### src/rtl/fsm_bit_serializer_pkg.sv
// Shared types for the bit serializer feeding the 010 sequence detector.
package fsm_bit_serializer_pkg;

    typedef enum logic [0:0] {
        SER_IDLE  = 1'b0,
        SER_SHIFT = 1'b1
    } ser_state_e;

    localparam int unsigned SER_CNT_W = 10;

endpackage

### src/rtl/ser_fifo.sv
// Synchronous first-word-fallthrough FIFO buffering serializer input words.
module ser_fifo #(
    parameter int unsigned DATA_W     = 8,
    parameter int unsigned FIFO_DEPTH = 4
) (
    input  logic              clk,
    input  logic              rst,
    input  logic              wr_en,
    input  logic [DATA_W-1:0] din,
    input  logic              rd_en,
    output logic [DATA_W-1:0] dout,
    output logic              full,
    output logic              empty
);

    localparam int unsigned PTR_W = $clog2(FIFO_DEPTH);
    localparam int unsigned CNT_W = PTR_W + 1;

    logic [DATA_W-1:0] mem_q [FIFO_DEPTH];
    logic [PTR_W-1:0]  wr_ptr_q, wr_ptr_d;
    logic [PTR_W-1:0]  rd_ptr_q, rd_ptr_d;
    logic [CNT_W-1:0]  count_q, count_d;
    logic              wr_ok, rd_ok;

    assign full  = (count_q == CNT_W'(FIFO_DEPTH));
    assign empty = (count_q == '0);
    assign dout  = mem_q[rd_ptr_q];

    // A full FIFO refuses writes even when a read happens on the same edge.
    assign wr_ok = wr_en && !full;
    assign rd_ok = rd_en && !empty;

    always_comb begin
        wr_ptr_d = wr_ptr_q;
        rd_ptr_d = rd_ptr_q;
        count_d  = count_q;
        if (wr_ok) wr_ptr_d = wr_ptr_q + PTR_W'(1);
        if (rd_ok) rd_ptr_d = rd_ptr_q + PTR_W'(1);
        if (wr_ok && !rd_ok)      count_d = count_q + CNT_W'(1);
        else if (!wr_ok && rd_ok) count_d = count_q - CNT_W'(1);
    end

    always_ff @(posedge clk or negedge rst) begin
        if (!rst) begin
            wr_ptr_q <= '0;
            rd_ptr_q <= '0;
            count_q  <= '0;
        end else begin
            wr_ptr_q <= wr_ptr_d;
            rd_ptr_q <= rd_ptr_d;
            count_q  <= count_d;
        end
    end

    always_ff @(posedge clk) begin
        if (wr_ok) mem_q[wr_ptr_q] <= din;
    end

endmodule

### src/rtl/fsm_bit_serializer.sv
// Buffers parallel words and shifts them out one bit per clock on x.
// Optional even-parity trailer bit enabled by defining FSM_SER_PARITY_EN.
module fsm_bit_serializer
    import fsm_bit_serializer_pkg::*;
#(
    parameter int unsigned DATA_W     = 8,
    parameter int unsigned FIFO_DEPTH = 4,
    parameter logic        IDLE_BIT   = 1'b1,
    parameter int unsigned MSB_FIRST  = 1
) (
    input  logic                 clk,
    input  logic                 rst,
    input  logic [DATA_W-1:0]    in_data,
    input  logic                 in_valid,
    output logic                 in_ready,
    output logic                 x,
    output logic                 x_valid,
    output logic                 busy,
    output logic [SER_CNT_W-1:0] words_sent
);

`ifdef FSM_SER_PARITY_EN
    localparam int unsigned FRAME_W = DATA_W + 1;
`else
    localparam int unsigned FRAME_W = DATA_W;
`endif
    localparam int unsigned          BIT_CNT_W = $clog2(FRAME_W + 1);
    localparam logic [BIT_CNT_W-1:0] LAST_BIT  = BIT_CNT_W'(FRAME_W - 1);

    ser_state_e             state_q, state_d;
    logic [BIT_CNT_W-1:0]   bit_cnt_q, bit_cnt_d;
    logic [DATA_W-1:0]      shreg_q, shreg_d;
    logic                   x_q, x_d;
    logic                   x_valid_q, x_valid_d;
    logic [SER_CNT_W-1:0]   words_sent_q, words_sent_d;
`ifdef FSM_SER_PARITY_EN
    logic                   parity_q, parity_d;
`endif

    logic              fifo_full, fifo_empty, fifo_wr, fifo_rd;
    logic [DATA_W-1:0] fifo_dout;
    logic              load, last_bit;

    assign in_ready = rst && !fifo_full;
    assign fifo_wr  = in_valid && in_ready;

    ser_fifo #(
        .DATA_W     (DATA_W),
        .FIFO_DEPTH (FIFO_DEPTH)
    ) u_fifo (
        .clk   (clk),
        .rst   (rst),
        .wr_en (fifo_wr),
        .din   (in_data),
        .rd_en (fifo_rd),
        .dout  (fifo_dout),
        .full  (fifo_full),
        .empty (fifo_empty)
    );

    function automatic logic head_bit(input logic [DATA_W-1:0] v);
        return (MSB_FIRST != 0) ? v[DATA_W-1] : v[0];
    endfunction

    function automatic logic [DATA_W-1:0] shift_out(input logic [DATA_W-1:0] v);
        return (MSB_FIRST != 0) ? {v[DATA_W-2:0], 1'b0} : {1'b0, v[DATA_W-1:1]};
    endfunction

    always_ff @(posedge clk or negedge rst) begin
        if (!rst) begin
            state_q      <= SER_IDLE;
            bit_cnt_q    <= '0;
            shreg_q      <= '0;
            x_q          <= IDLE_BIT;
            x_valid_q    <= 1'b0;
            words_sent_q <= '0;
`ifdef FSM_SER_PARITY_EN
            parity_q     <= 1'b0;
`endif
        end else begin
            state_q      <= state_d;
            bit_cnt_q    <= bit_cnt_d;
            shreg_q      <= shreg_d;
            x_q          <= x_d;
            x_valid_q    <= x_valid_d;
            words_sent_q <= words_sent_d;
`ifdef FSM_SER_PARITY_EN
            parity_q     <= parity_d;
`endif
        end
    end

    // Next-state: a waiting word is loaded on the same edge the previous frame ends.
    always_comb begin
        state_d  = state_q;
        load     = 1'b0;
        last_bit = (state_q == SER_SHIFT) && (bit_cnt_q == LAST_BIT);
        case (state_q)
            SER_IDLE: begin
                if (!fifo_empty) begin
                    load    = 1'b1;
                    state_d = SER_SHIFT;
                end
            end
            SER_SHIFT: begin
                if (last_bit) begin
                    if (!fifo_empty) load = 1'b1;
                    else             state_d = SER_IDLE;
                end
            end
            default: state_d = SER_IDLE;
        endcase
    end

    always_comb begin
        bit_cnt_d    = bit_cnt_q;
        shreg_d      = shreg_q;
        x_d          = x_q;
        x_valid_d    = x_valid_q;
        words_sent_d = last_bit ? words_sent_q + SER_CNT_W'(1) : words_sent_q;
        fifo_rd      = load;
`ifdef FSM_SER_PARITY_EN
        parity_d     = parity_q;
`endif
        if (load) begin
            bit_cnt_d = '0;
            x_d       = head_bit(fifo_dout);
            shreg_d   = shift_out(fifo_dout);
            x_valid_d = 1'b1;
`ifdef FSM_SER_PARITY_EN
            parity_d  = ^fifo_dout;
`endif
        end else if (last_bit) begin
            bit_cnt_d = '0;
            x_d       = IDLE_BIT;
            x_valid_d = 1'b0;
        end else if (state_q == SER_SHIFT) begin
            bit_cnt_d = bit_cnt_q + BIT_CNT_W'(1);
            shreg_d   = shift_out(shreg_q);
`ifdef FSM_SER_PARITY_EN
            x_d       = (bit_cnt_q == BIT_CNT_W'(DATA_W - 1)) ? parity_q : head_bit(shreg_q);
`else
            x_d       = head_bit(shreg_q);
`endif
        end
    end

    assign x          = x_q;
    assign x_valid    = x_valid_q;
    assign words_sent = words_sent_q;
    assign busy       = (state_q == SER_SHIFT) || !fifo_empty;

endmodule

### config.mk
export PLATFORM = asap7
export DESIGN_NAME = fsm_bit_serializer
export DESIGN_NICKNAME = d
export VERILOG_FILES = /design/src/rtl/fsm_bit_serializer_pkg.sv /design/src/rtl/ser_fifo.sv /design/src/rtl/fsm_bit_serializer.sv
export SDC_FILE = /design/constraint.sdc
export NUM_CORES = 1
export LEC_CHECK = 0
export BUFFER_PORTS_ARGS = -buffer_cell BUFx4_ASAP7_75t_R
export CORE_MARGIN = 1.2
export CORE_UTILIZATION = 55
export CORNER = WC
export CTS_CLUSTER_SIZE = 40
export DETAILED_ROUTE_END_ITERATION = 8
export GPL_ROUTABILITY_DRIVEN = 1
export GPL_TIMING_DRIVEN = 0
export PLACE_DENSITY = 0.76
export SYNTH_ARGS = -nofsm -noshare
export SYNTH_HDL_FRONTEND = slang
export SYNTH_SLANG_ARGS = --single-unit
export TNS_END_PERCENT = 10
### constraint.sdc
# times in ps, capacitances in fF
create_clock -name clk -period 710 [get_ports clk]
set_input_delay 35.5 -clock clk [delete_from_list [all_inputs] [get_ports clk]]
set_output_delay 35.5 -clock clk [all_outputs]
set_load 2 [all_outputs]
Word-level counts from Yosys, hierarchy flattened
Memory sizes are Yosys's and may differ from the RTL's.
Cells that the tools add are included.
- output and inout port bits: 14
- ROM bits: 0
- input bits: 11
- register bits: 32
- bits in latches: 0
- memory bits (writable): 32
- memories: 1
- memories (memory ; words ; width ; read ports ; clocked after memory_dff ; write ports ; RTL line ; text):
    u_fifo.mem_q ; 4 ; 8 ; 1 ; 0 ; 1 ; ser_fifo.sv:19 ; logic [DATA_W-1:0] mem_q [FIFO_DEPTH];
- bitwise operators: 1
- div/mod/pow operators: 0
- $lt $le $gt $ge: 0
- reduce and logical (&&, ||, !) cells: 18
- equal/unequal tests: 3
- shifts and indexed selects: 0
- muxes and demuxes: 20
- add/subtract/negate cells: 6
- multiply operators: 0
- operators with widths (operator ; number):
    $mux W8 ; 3
    $mux W4 ; 3
    $add A10 B1 Y10 const B ; 1
    $mux W1 ; 10
    $logic_and A1 B1 Y1 ; 7
    $mux W3 ; 2
    $reduce_bool A2 Y1 ; 3
    $add A2 B1 Y2 const B ; 2
    $add A4 B1 Y4 const B ; 1
    $eq A4 B3 Y1 const B ; 1
    $logic_not A1 Y1 ; 4
    $pmux W1 S2 ; 2
    $add A3 B1 Y3 const B ; 1
    $eq A3 B3 Y1 const B ; 1
    $logic_not A3 Y1 ; 1
    $reduce_bool A3 Y1 ; 1
    $sub A3 B1 Y3 const B ; 1
    $ne A2 B1 Y1 const B ; 1
    $reduce_and A2 Y1 ; 1
    $logic_or A1 B1 Y1 ; 1
    $not A1 Y1 ; 1

Logic depth before layout (Yosys ltp)
Gate-level depths: netlist of the first run.
- depth after elaboration: 9
- gate-level depth with buffers: 6
- gate-level depth less buffers: 4

Modules after synthesis
A second synthesis of the first run with hierarchy kept.
- cell total of the unflattened synthesis: 345
- area, all modules: 46.685 µm²
- modules (own cells, without submodules) (module ; times used ; area each (µm²) ; cells each):
    ser_fifo ; 1 ; 29.029 ; 232
    fsm_bit_serializer ; 1 ; 17.656 ; 113

Worst setup path after synthesis of the first run
Ideal clock, no wire load.
- path kind: register to register
- start point: reg bit_cnt_q[0]
- end point: reg words_sent_q[7], in the netlist words_sent[7]
- setup slack: 304.3 ps
- stages on the path, launching flop included: 6
- data arrival time: 367.4 ps
- cell sequence: DFFASRHQNx1 > OR3x2 > OR3x1 > BUFx6f > OR5x1 > XNOR2x1
- longest elaborated chain between the ends: 2
- RTL lines (item ; RTL line ; text):
    start, declared ; fsm_bit_serializer.sv:31 ; logic [BIT_CNT_W-1:0] bit_cnt_q, bit_cnt_d;
    start signal, assigned ; fsm_bit_serializer.sv:82 ; bit_cnt_q <= bit_cnt_d;
    $eq A4 B3 Y1 ; fsm_bit_serializer.sv:97 ; last_bit = (state_q == SER_SHIFT) && (bit_cnt_q == LAST_BIT);
    $logic_and A1 B1 Y1 ; fsm_bit_serializer.sv:97 ;
    end signal, assigned ; fsm_bit_serializer.sv:86 ; words_sent_q <= words_sent_d;
    end, declared ; fsm_bit_serializer.sv:35 ; logic [SER_CNT_W-1:0] words_sent_q, words_sent_d;
Every way passes these cells.
A chain may end at the register's enable or synchronous reset.

Worst setup path after layout of the first run
- start point: reg u_fifo.count_q[2]
- end point: out busy
- longest elaborated chain between the ends: 3
- RTL lines (item ; RTL line ; text):
    start, declared ; ser_fifo.sv:22 ; logic [CNT_W-1:0] count_q, count_d;
    start signal, assigned ; ser_fifo.sv:51 ; count_q <= count_d;
    $logic_not A3 Y1 ; ser_fifo.sv:26 ; assign empty = (count_q == '0);
    $logic_not A1 Y1 ; fsm_bit_serializer.sv:151 ; assign busy = (state_q == SER_SHIFT) || !fifo_empty;
    $logic_or A1 B1 Y1 ; fsm_bit_serializer.sv:151 ;
    end, declared ; fsm_bit_serializer.sv:18 ; output logic busy,
Every way passes these cells.

==> flow_metrics.env, run 1 <==
export IMPL_status="finished clean"
export IMPL_post_drt_wl_per_cell_microns=1.66
export IMPL_dr_wl_m4_microns=86
export IMPL_io_pins=25
export IMPL_wl_m3_microns=361
export IMPL_ys_seq_area_share_pct=47.6
export IMPL_num_antenna_cells=0
export IMPL_drive_gt1_share_pct=29.3
export IMPL_drc_errors=0
export IMPL_syn_area_per_cell_sq_um=0.135
export IMPL_die_w_microns=11.4
export IMPL_start_kind="flip-flop"
export IMPL_p_total_w=0.000393
export IMPL_hold_path_startpoint="in_data[4]"
export IMPL_root_buffer="BUFx2"
export IMPL_final_area_sq_um=52.1
export IMPL_maxCapViolCount=0
export IMPL_drt_vias_per_instance=6.50
export IMPL_clk_path_buf_depth=2
export IMPL_finClkSkew_ps=8.50
export IMPL_slew_violations=0
export IMPL_antenna_left=0
export IMPL_wl_m2_microns=309
export IMPL_cts_tree="built"
export IMPL_hold_buffers=3
export IMPL_drt_iter0_drc=67
export IMPL_synthCells=329
export IMPL_syn_cell_area_sq_um=44.3
export IMPL_pwr_density_cell_nw_per_um2=7550
export IMPL_multi_input_area_sq_um=19.1
export IMPL_synthDistinctLibCells=30
export IMPL_dr_pass1_iters=4
export IMPL_worstReg2RegStart="u_fifo.count_q[1]"
export IMPL_grt_pass1_vias=2717
export IMPL_synth_seq_cells=63
export IMPL_r2r_slack_ps=275
export IMPL_fin_crit_sh_pct=64.3
export IMPL_start_util_pct=57.6
export IMPL_placed_cell_area_sq_um=50.0
export IMPL_area_growth_pct=17.6
export IMPL_nets=415
export IMPL_cts_repair_resize_count=0
export IMPL_grt_pass1_wl_microns=1280
export IMPL_grt_overflow=0
export IMPL_numCtsBuffers=9
export IMPL_yosysWarnings=1
export IMPL_clk_latency_ps=93
export IMPL_slew_headroom_pct=32.8
export IMPL_cp_required_ps=675
export IMPL_dr_max_layer_used="M5"
export IMPL_worstMarginPinSlew_ps=215
export IMPL_tns_ps=0
export IMPL_min_to="u_fifo.mem_q[0][4]"
export IMPL_hold_path_class="input port to flip-flop"
export IMPL_rsz0062_at_grt="no"
export IMPL_finalHoldViolations=0
export IMPL_ff_latch_area_sq_um=21.1
export IMPL_arrival_ps=421
export IMPL_leakage_nw=538
export IMPL_worst_r2r_cell_count=6
export IMPL_r2r_end="u_fifo.mem_q[0][4]"
export IMPL_drt_total_wl_microns=784
export IMPL_cts_sinks=63
export IMPL_layout_min_cycle_time_ps=456
export IMPL_core_area_sq_um=77.0
export IMPL_ir_worst_vdd_v=0.00198
export IMPL_port_buffers=24
export IMPL_setup_viol=0
export IMPL_grt_usage_pct=7.91
export IMPL_row_count=32
export IMPL_grt_max_degree=32
export IMPL_dp_hpwl_microns=555
export IMPL_fill_cells=446
export IMPL_postCtsSetupRepairBufs=0
export IMPL_clk_pin_slew_worst_paths_ps=48
export IMPL_crit_type="flip-flop to output pin"
export IMPL_dieArea_sq_um=129
export IMPL_holdPathStages=3
export IMPL_gp_congestion=0.554
export IMPL_chipHeight_microns=11.4
export IMPL_max_freq_mhz=2190
export IMPL_endpoint_kind="output pin"
export IMPL_worstPathMaxFanout=10
export IMPL_via_count=3073
export IMPL_htreeDepth=3
[flip-flops by register name, summed over array words and instances (netlist names)]
signal           flops
u_fifo.mem_q        32
words_sent          10
shreg_q              7
bit_cnt_q            4
u_fifo.count_q       3
u_fifo.rd_ptr_q      2
u_fifo.wr_ptr_q      2
state_q              1
x                    1
x_valid              1
[cell families after synthesis]
kind of cell / after synthesis / synth area share [%]
AND/OR/NAND/NOR: 90 / 18.4
XOR/XNOR: 15 / 5.49
AO/OA/AOI/OAI: 81 / 19.3
buffers and inverters: 79 / 9.18
flip-flops: 63 / 47.6
other: 1 / 0.0987
[worst max-delay path by stage]
stage | start | to | slack, ps | cells after the start
after CTS | u_fifo.count_q[2] | busy | 251 | 4
after floorplan | bit_cnt_q[0] | words_sent[7] | 304 | 5
after detailed placement | u_fifo.count_q[1] | u_fifo.mem_q[0][1] | 286 | 6
after global placement | u_fifo.count_q[1] | u_fifo.mem_q[0][4] | 288 | 6
final | u_fifo.count_q[2] | busy | 254 | 4
after global routing | u_fifo.count_q[2] | busy | 230 | 4
[final cells by class]
class | instances | area share (%)
plain buffers | 18 | 2.69
clock buffers | 14 | 2.46
well taps | 64 | 3.58
flip-flops and latches | 63 | 40.5
tie cells | 31 | 2.60
multi-input cells | 186 | 36.7
clock inverters | 2 | 0.280
inverters | 61 | 5.12
repair buffers | 34 | 6.10
[power by group]
group | switching, W | internal [W] | leakage, nW
Sequential | 0.0000247 | 0.000139 | 167
Combinational | 0.0000838 | 0.0000943 | 349
Clock | 0.0000285 | 0.0000224 | 21.2
[cell usage after synthesis]
cell         number  share of area [%]
OR3x1            14                2.8
BUFx3             1               0.20
OR3x2             1               0.23
DFFHQNx1         32                 21
OR4x2             1               0.26
OR4x1            11                2.5
AND4x1            1               0.23
XNOR2x1           2               0.79
INVx1            61                6.0
TIEHIx1           1              0.099
OR5x1             1               0.26
OAI21x1           7                1.8
AND3x1           26                5.1
NAND2x1          23                4.5
BUFx2            16                2.6
AOI21x1           7                1.8
NOR2x1            4               0.79
OA21x2           12                2.8
OA222x2           1               0.39
AO21x1           30                5.9
AO22x1            6                1.8
BUFx6f            1               0.33
XNOR2x2          11                4.0
XOR2x2            2               0.72
AO32x1            1               0.26
AND5x1            1               0.26
OR2x2             2               0.39
AND2x2            5               0.99
OA211x2          17                4.5
DFFASRHQNx1      31                 27
[worst max-delay path, stage by stage (launching register included)]
cell and delay (ps):
DFFASRHQNx1 126, AND3x1 56, BUFx2 53, NAND2x1 40, BUFx4 54
[per-stage QoR]
step / std cells / setup WS [ps] / hold WS, ps / util (%)
2_1_floorplan: 359 / 304 / -7.34 / -
3_3_place_gp: 447 / 288 / 66.7 / 64.9
3_5_place_dp: 447 / 286 / 67.1 / 64.9
4_1_cts: 466 / 251 / 0.363 / 67.0
5_1_grt: 473 / 230 / 8.06 / 67.7
6_report: 473 / 254 / 15.6 / 67.7
[routing by layer]
layer,up-vias,GRT usage (%)
M1,1209,-
M2,1651,19.6
M3,187,14.4
M4,26,2.51
M5,0,2.40
M6,0,0
M7,-,0
[layout by cell type (no fill, tap or decap), types with 2 or more instances in the layout]
| master | count |
|---|---|
| AO22x1 | 6 |
| OR2x2 | 2 |
| OA211x2 | 17 |
| TIEHIx1 | 31 |
| DFFHQNx1 | 32 |
| INVx1 | 61 |
| INVx3 | 2 |
| BUFx4 | 25 |
| AOI21x1 | 7 |
| AO21x1 | 30 |
| BUFx4f | 3 |
| DFFASRHQNx1 | 31 |
| NAND2x1 | 23 |
| AND3x1 | 26 |
| OR3x1 | 14 |
| AND2x2 | 5 |
| NOR2x1 | 4 |
| OAI21x1 | 7 |
| XNOR2x2 | 11 |
| XOR2x2 | 2 |
| OA21x2 | 12 |
| OR4x1 | 11 |
| XNOR2x1 | 2 |
| BUFx2 | 35 |
Power figures use the tool's default switching activity.
==> run 2: changes to the inputs <==
clock period = 425 ps   (was 710 ps; I/O delays follow)
==> flow_metrics.env, run 2 (synthesized netlist as in run 1, its figures left out) <==
export IMPL_slew_headroom_pct=34.7
export IMPL_fin_crit_sh_pct=98.4
export IMPL_root_buffer="BUFx2"
export IMPL_drt_vias_per_instance=6.41
export IMPL_multi_input_area_sq_um=19.2
export IMPL_num_antenna_cells=0
export IMPL_swShare_pct=34.8
export IMPL_worst_r2r_cell_count=5
export IMPL_grt_max_degree=32
export IMPL_start_util_pct=57.6
export IMPL_drt_total_wl_microns=793
export IMPL_ir_worst_vdd_v=0.00335
export IMPL_worstPathMaxFanout=7
export IMPL_final_common_cell="INVx1"
export IMPL_die_w_microns=11.4
export IMPL_fill_cells=441
export IMPL_layout_min_cycle_time_ps=418
export IMPL_dieArea_sq_um=129
export IMPL_power_switching_w=0.000231
export IMPL_arrival_ps=483
export IMPL_p_int_w=0.000432
export IMPL_rsz0062_at_grt="yes"
export IMPL_pwr_share_comb_pct=46.7
export IMPL_use_m4_pct=2.41
export IMPL_io_pins=25
export IMPL_chipHeight_microns=11.4
export IMPL_final_cell_mix="60 x INVx1, 40 x BUFx2, 32 x DFFHQNx1"
export IMPL_max_freq_mhz=2390
export IMPL_drive_gt1_share_pct=31.1
export IMPL_grt_overflow=0
export IMPL_top_register="u_fifo.mem_q"
export IMPL_crit_type="flip-flop to flip-flop"
export IMPL_tns_ps=0
export IMPL_dp_hpwl_microns=555
export IMPL_post_drt_wl_per_cell_microns=1.66
export IMPL_gr_usage_m3_pct=14.8
export IMPL_port_buffers=24
export IMPL_cp_required_ps=489
export IMPL_pwr_density_cell_nw_per_um2=12600
export IMPL_nets=421
export IMPL_drt_iter0_drc=58
export IMPL_leakage_nw=546
export IMPL_p_seq_share_pct=40.5
export IMPL_maxCapViolCount=0
export IMPL_p_total_w=0.000664
export IMPL_p_clk_share_pct=12.8
export IMPL_finalHoldViolations=0
export IMPL_endpoint_kind="flip-flop"
export IMPL_r2r_slack_ps=7
export IMPL_hold_path_class="input port to flip-flop"
export IMPL_start_kind="flip-flop"
export IMPL_cts_tree="built"
export IMPL_grt_busiest_layer="M2"
export IMPL_gp_congestion=0.554
export IMPL_antenna_left=0
export IMPL_finClkSkew_ps=8.59
export IMPL_grt_pass1_wl_microns=1290
export IMPL_status="finished clean"
export IMPL_worstMarginPinSlew_ps=209
export IMPL_cts_sinks=63
export IMPL_via_count=3069
export IMPL_htreeDepth=3
export IMPL_setup_viol=0
export IMPL_drc_errors=0
export IMPL_dr_pass1_iters=4
export IMPL_largest_reg_flops=32
export IMPL_holdPathStages=4
export IMPL_ff_latch_area_sq_um=21.1
export IMPL_area_growth_pct=18.9
export IMPL_clk_latency_ps=93
export IMPL_use_m2_pct=19.7
export IMPL_grt_usage_pct=7.99
export IMPL_clk_path_buf_depth=2
export IMPL_grt_pass1_vias=2777
export IMPL_slew_violations=0
export IMPL_numCtsBuffers=9
export IMPL_row_count=32
export IMPL_clk_pin_slew_worst_paths_ps=51
export IMPL_core_area_sq_um=77.0
[run 2: cell types whose count changed in the layout (fill, tap and decap cells not counted)]
| cell | before | now |
|---|---|---|
| BUFx2 | 35 | 40 |
| NAND2x1 | 23 | 21 |
| NAND2x2 | 0 | 2 |
| BUFx3 | 1 | 2 |
| INVx1 | 61 | 60 |
| INVx2 | 0 | 1 |
[run 2: metal layers]
layer  part of all wire [%]  wire length (microns)
M2                       40                    318
M4                       10                     82
M7                        0                      0
M3                       46                    365
M6                        0                      0
M5                      3.4                     27
[run 2: layout make-up]
cell class,instances,area share (%)
inverters,61,5.09
repair buffers,40,6.86
clock buffers,14,2.43
clock inverters,2,0.277
well taps,64,3.54
plain buffers,18,2.68
multi-input cells,186,36.5
flip-flops and latches,63,40.0
tie cells,31,2.57
[run 2: power groups by stage]
stage / Combinational [W] / Clock, W / Sequential (W)
detailed placement: 0.000295 / 0 / 0.000279
floorplan: 0.000251 / 0 / 0.000273
global route: 0.000327 / 0.0000900 / 0.000273
global placement: 0.000292 / 0 / 0.000278
CTS: 0.000305 / 0.0000854 / 0.000270
finish: 0.000310 / 0.0000850 / 0.000269
[run 2: worst max-delay path, cell delays in order (launching register included)]
cell and delay [ps]:
DFFASRHQNx1 133, OR4x1 67, OR3x1 52, BUFx6f 34, OR5x1 82, XNOR2x1 21
[run 2: worst paths after layout]
path                               from            endpoint
max                             state_q       words_sent[7]
min reg2reg                bit_cnt_q[3]        bit_cnt_q[3]
max in group asynchronous           rst                   x
min in group asynchronous           rst          shreg_q[7]
max reg2reg                     state_q       words_sent[7]
min                          in_data[5]  u_fifo.mem_q[2][5]
[run 2: timing repair]
item	in CTS	in global routing
endpoints found under the setup margin	16	23
resized for setup	1	3
endpoints found under the hold margin	55	0
setup buffers	3	2
hold buffers	11	0
pin swaps	0	0
[run 2: per-stage QoR]
| stage | hold slack [ps] | worst slack [ps] | std cells | util (%) | instance area (sq um) |
|---|---|---|---|---|---|
| after floorplan | -21.6 | 19.3 | 359 | - | 45.6 |
| after global placement | 52.5 | 2.95 | 447 | 64.9 | 50.0 |
| after detailed placement | 52.8 | 0.765 | 447 | 64.9 | 50.0 |
| after CTS | 11.9 | -0.834 | 477 | 68.1 | 52.5 |
| after global routing | 7.52 | -5.77 | 479 | 68.4 | 52.7 |
| final | 12.3 | 6.63 | 479 | 68.4 | 52.7 |
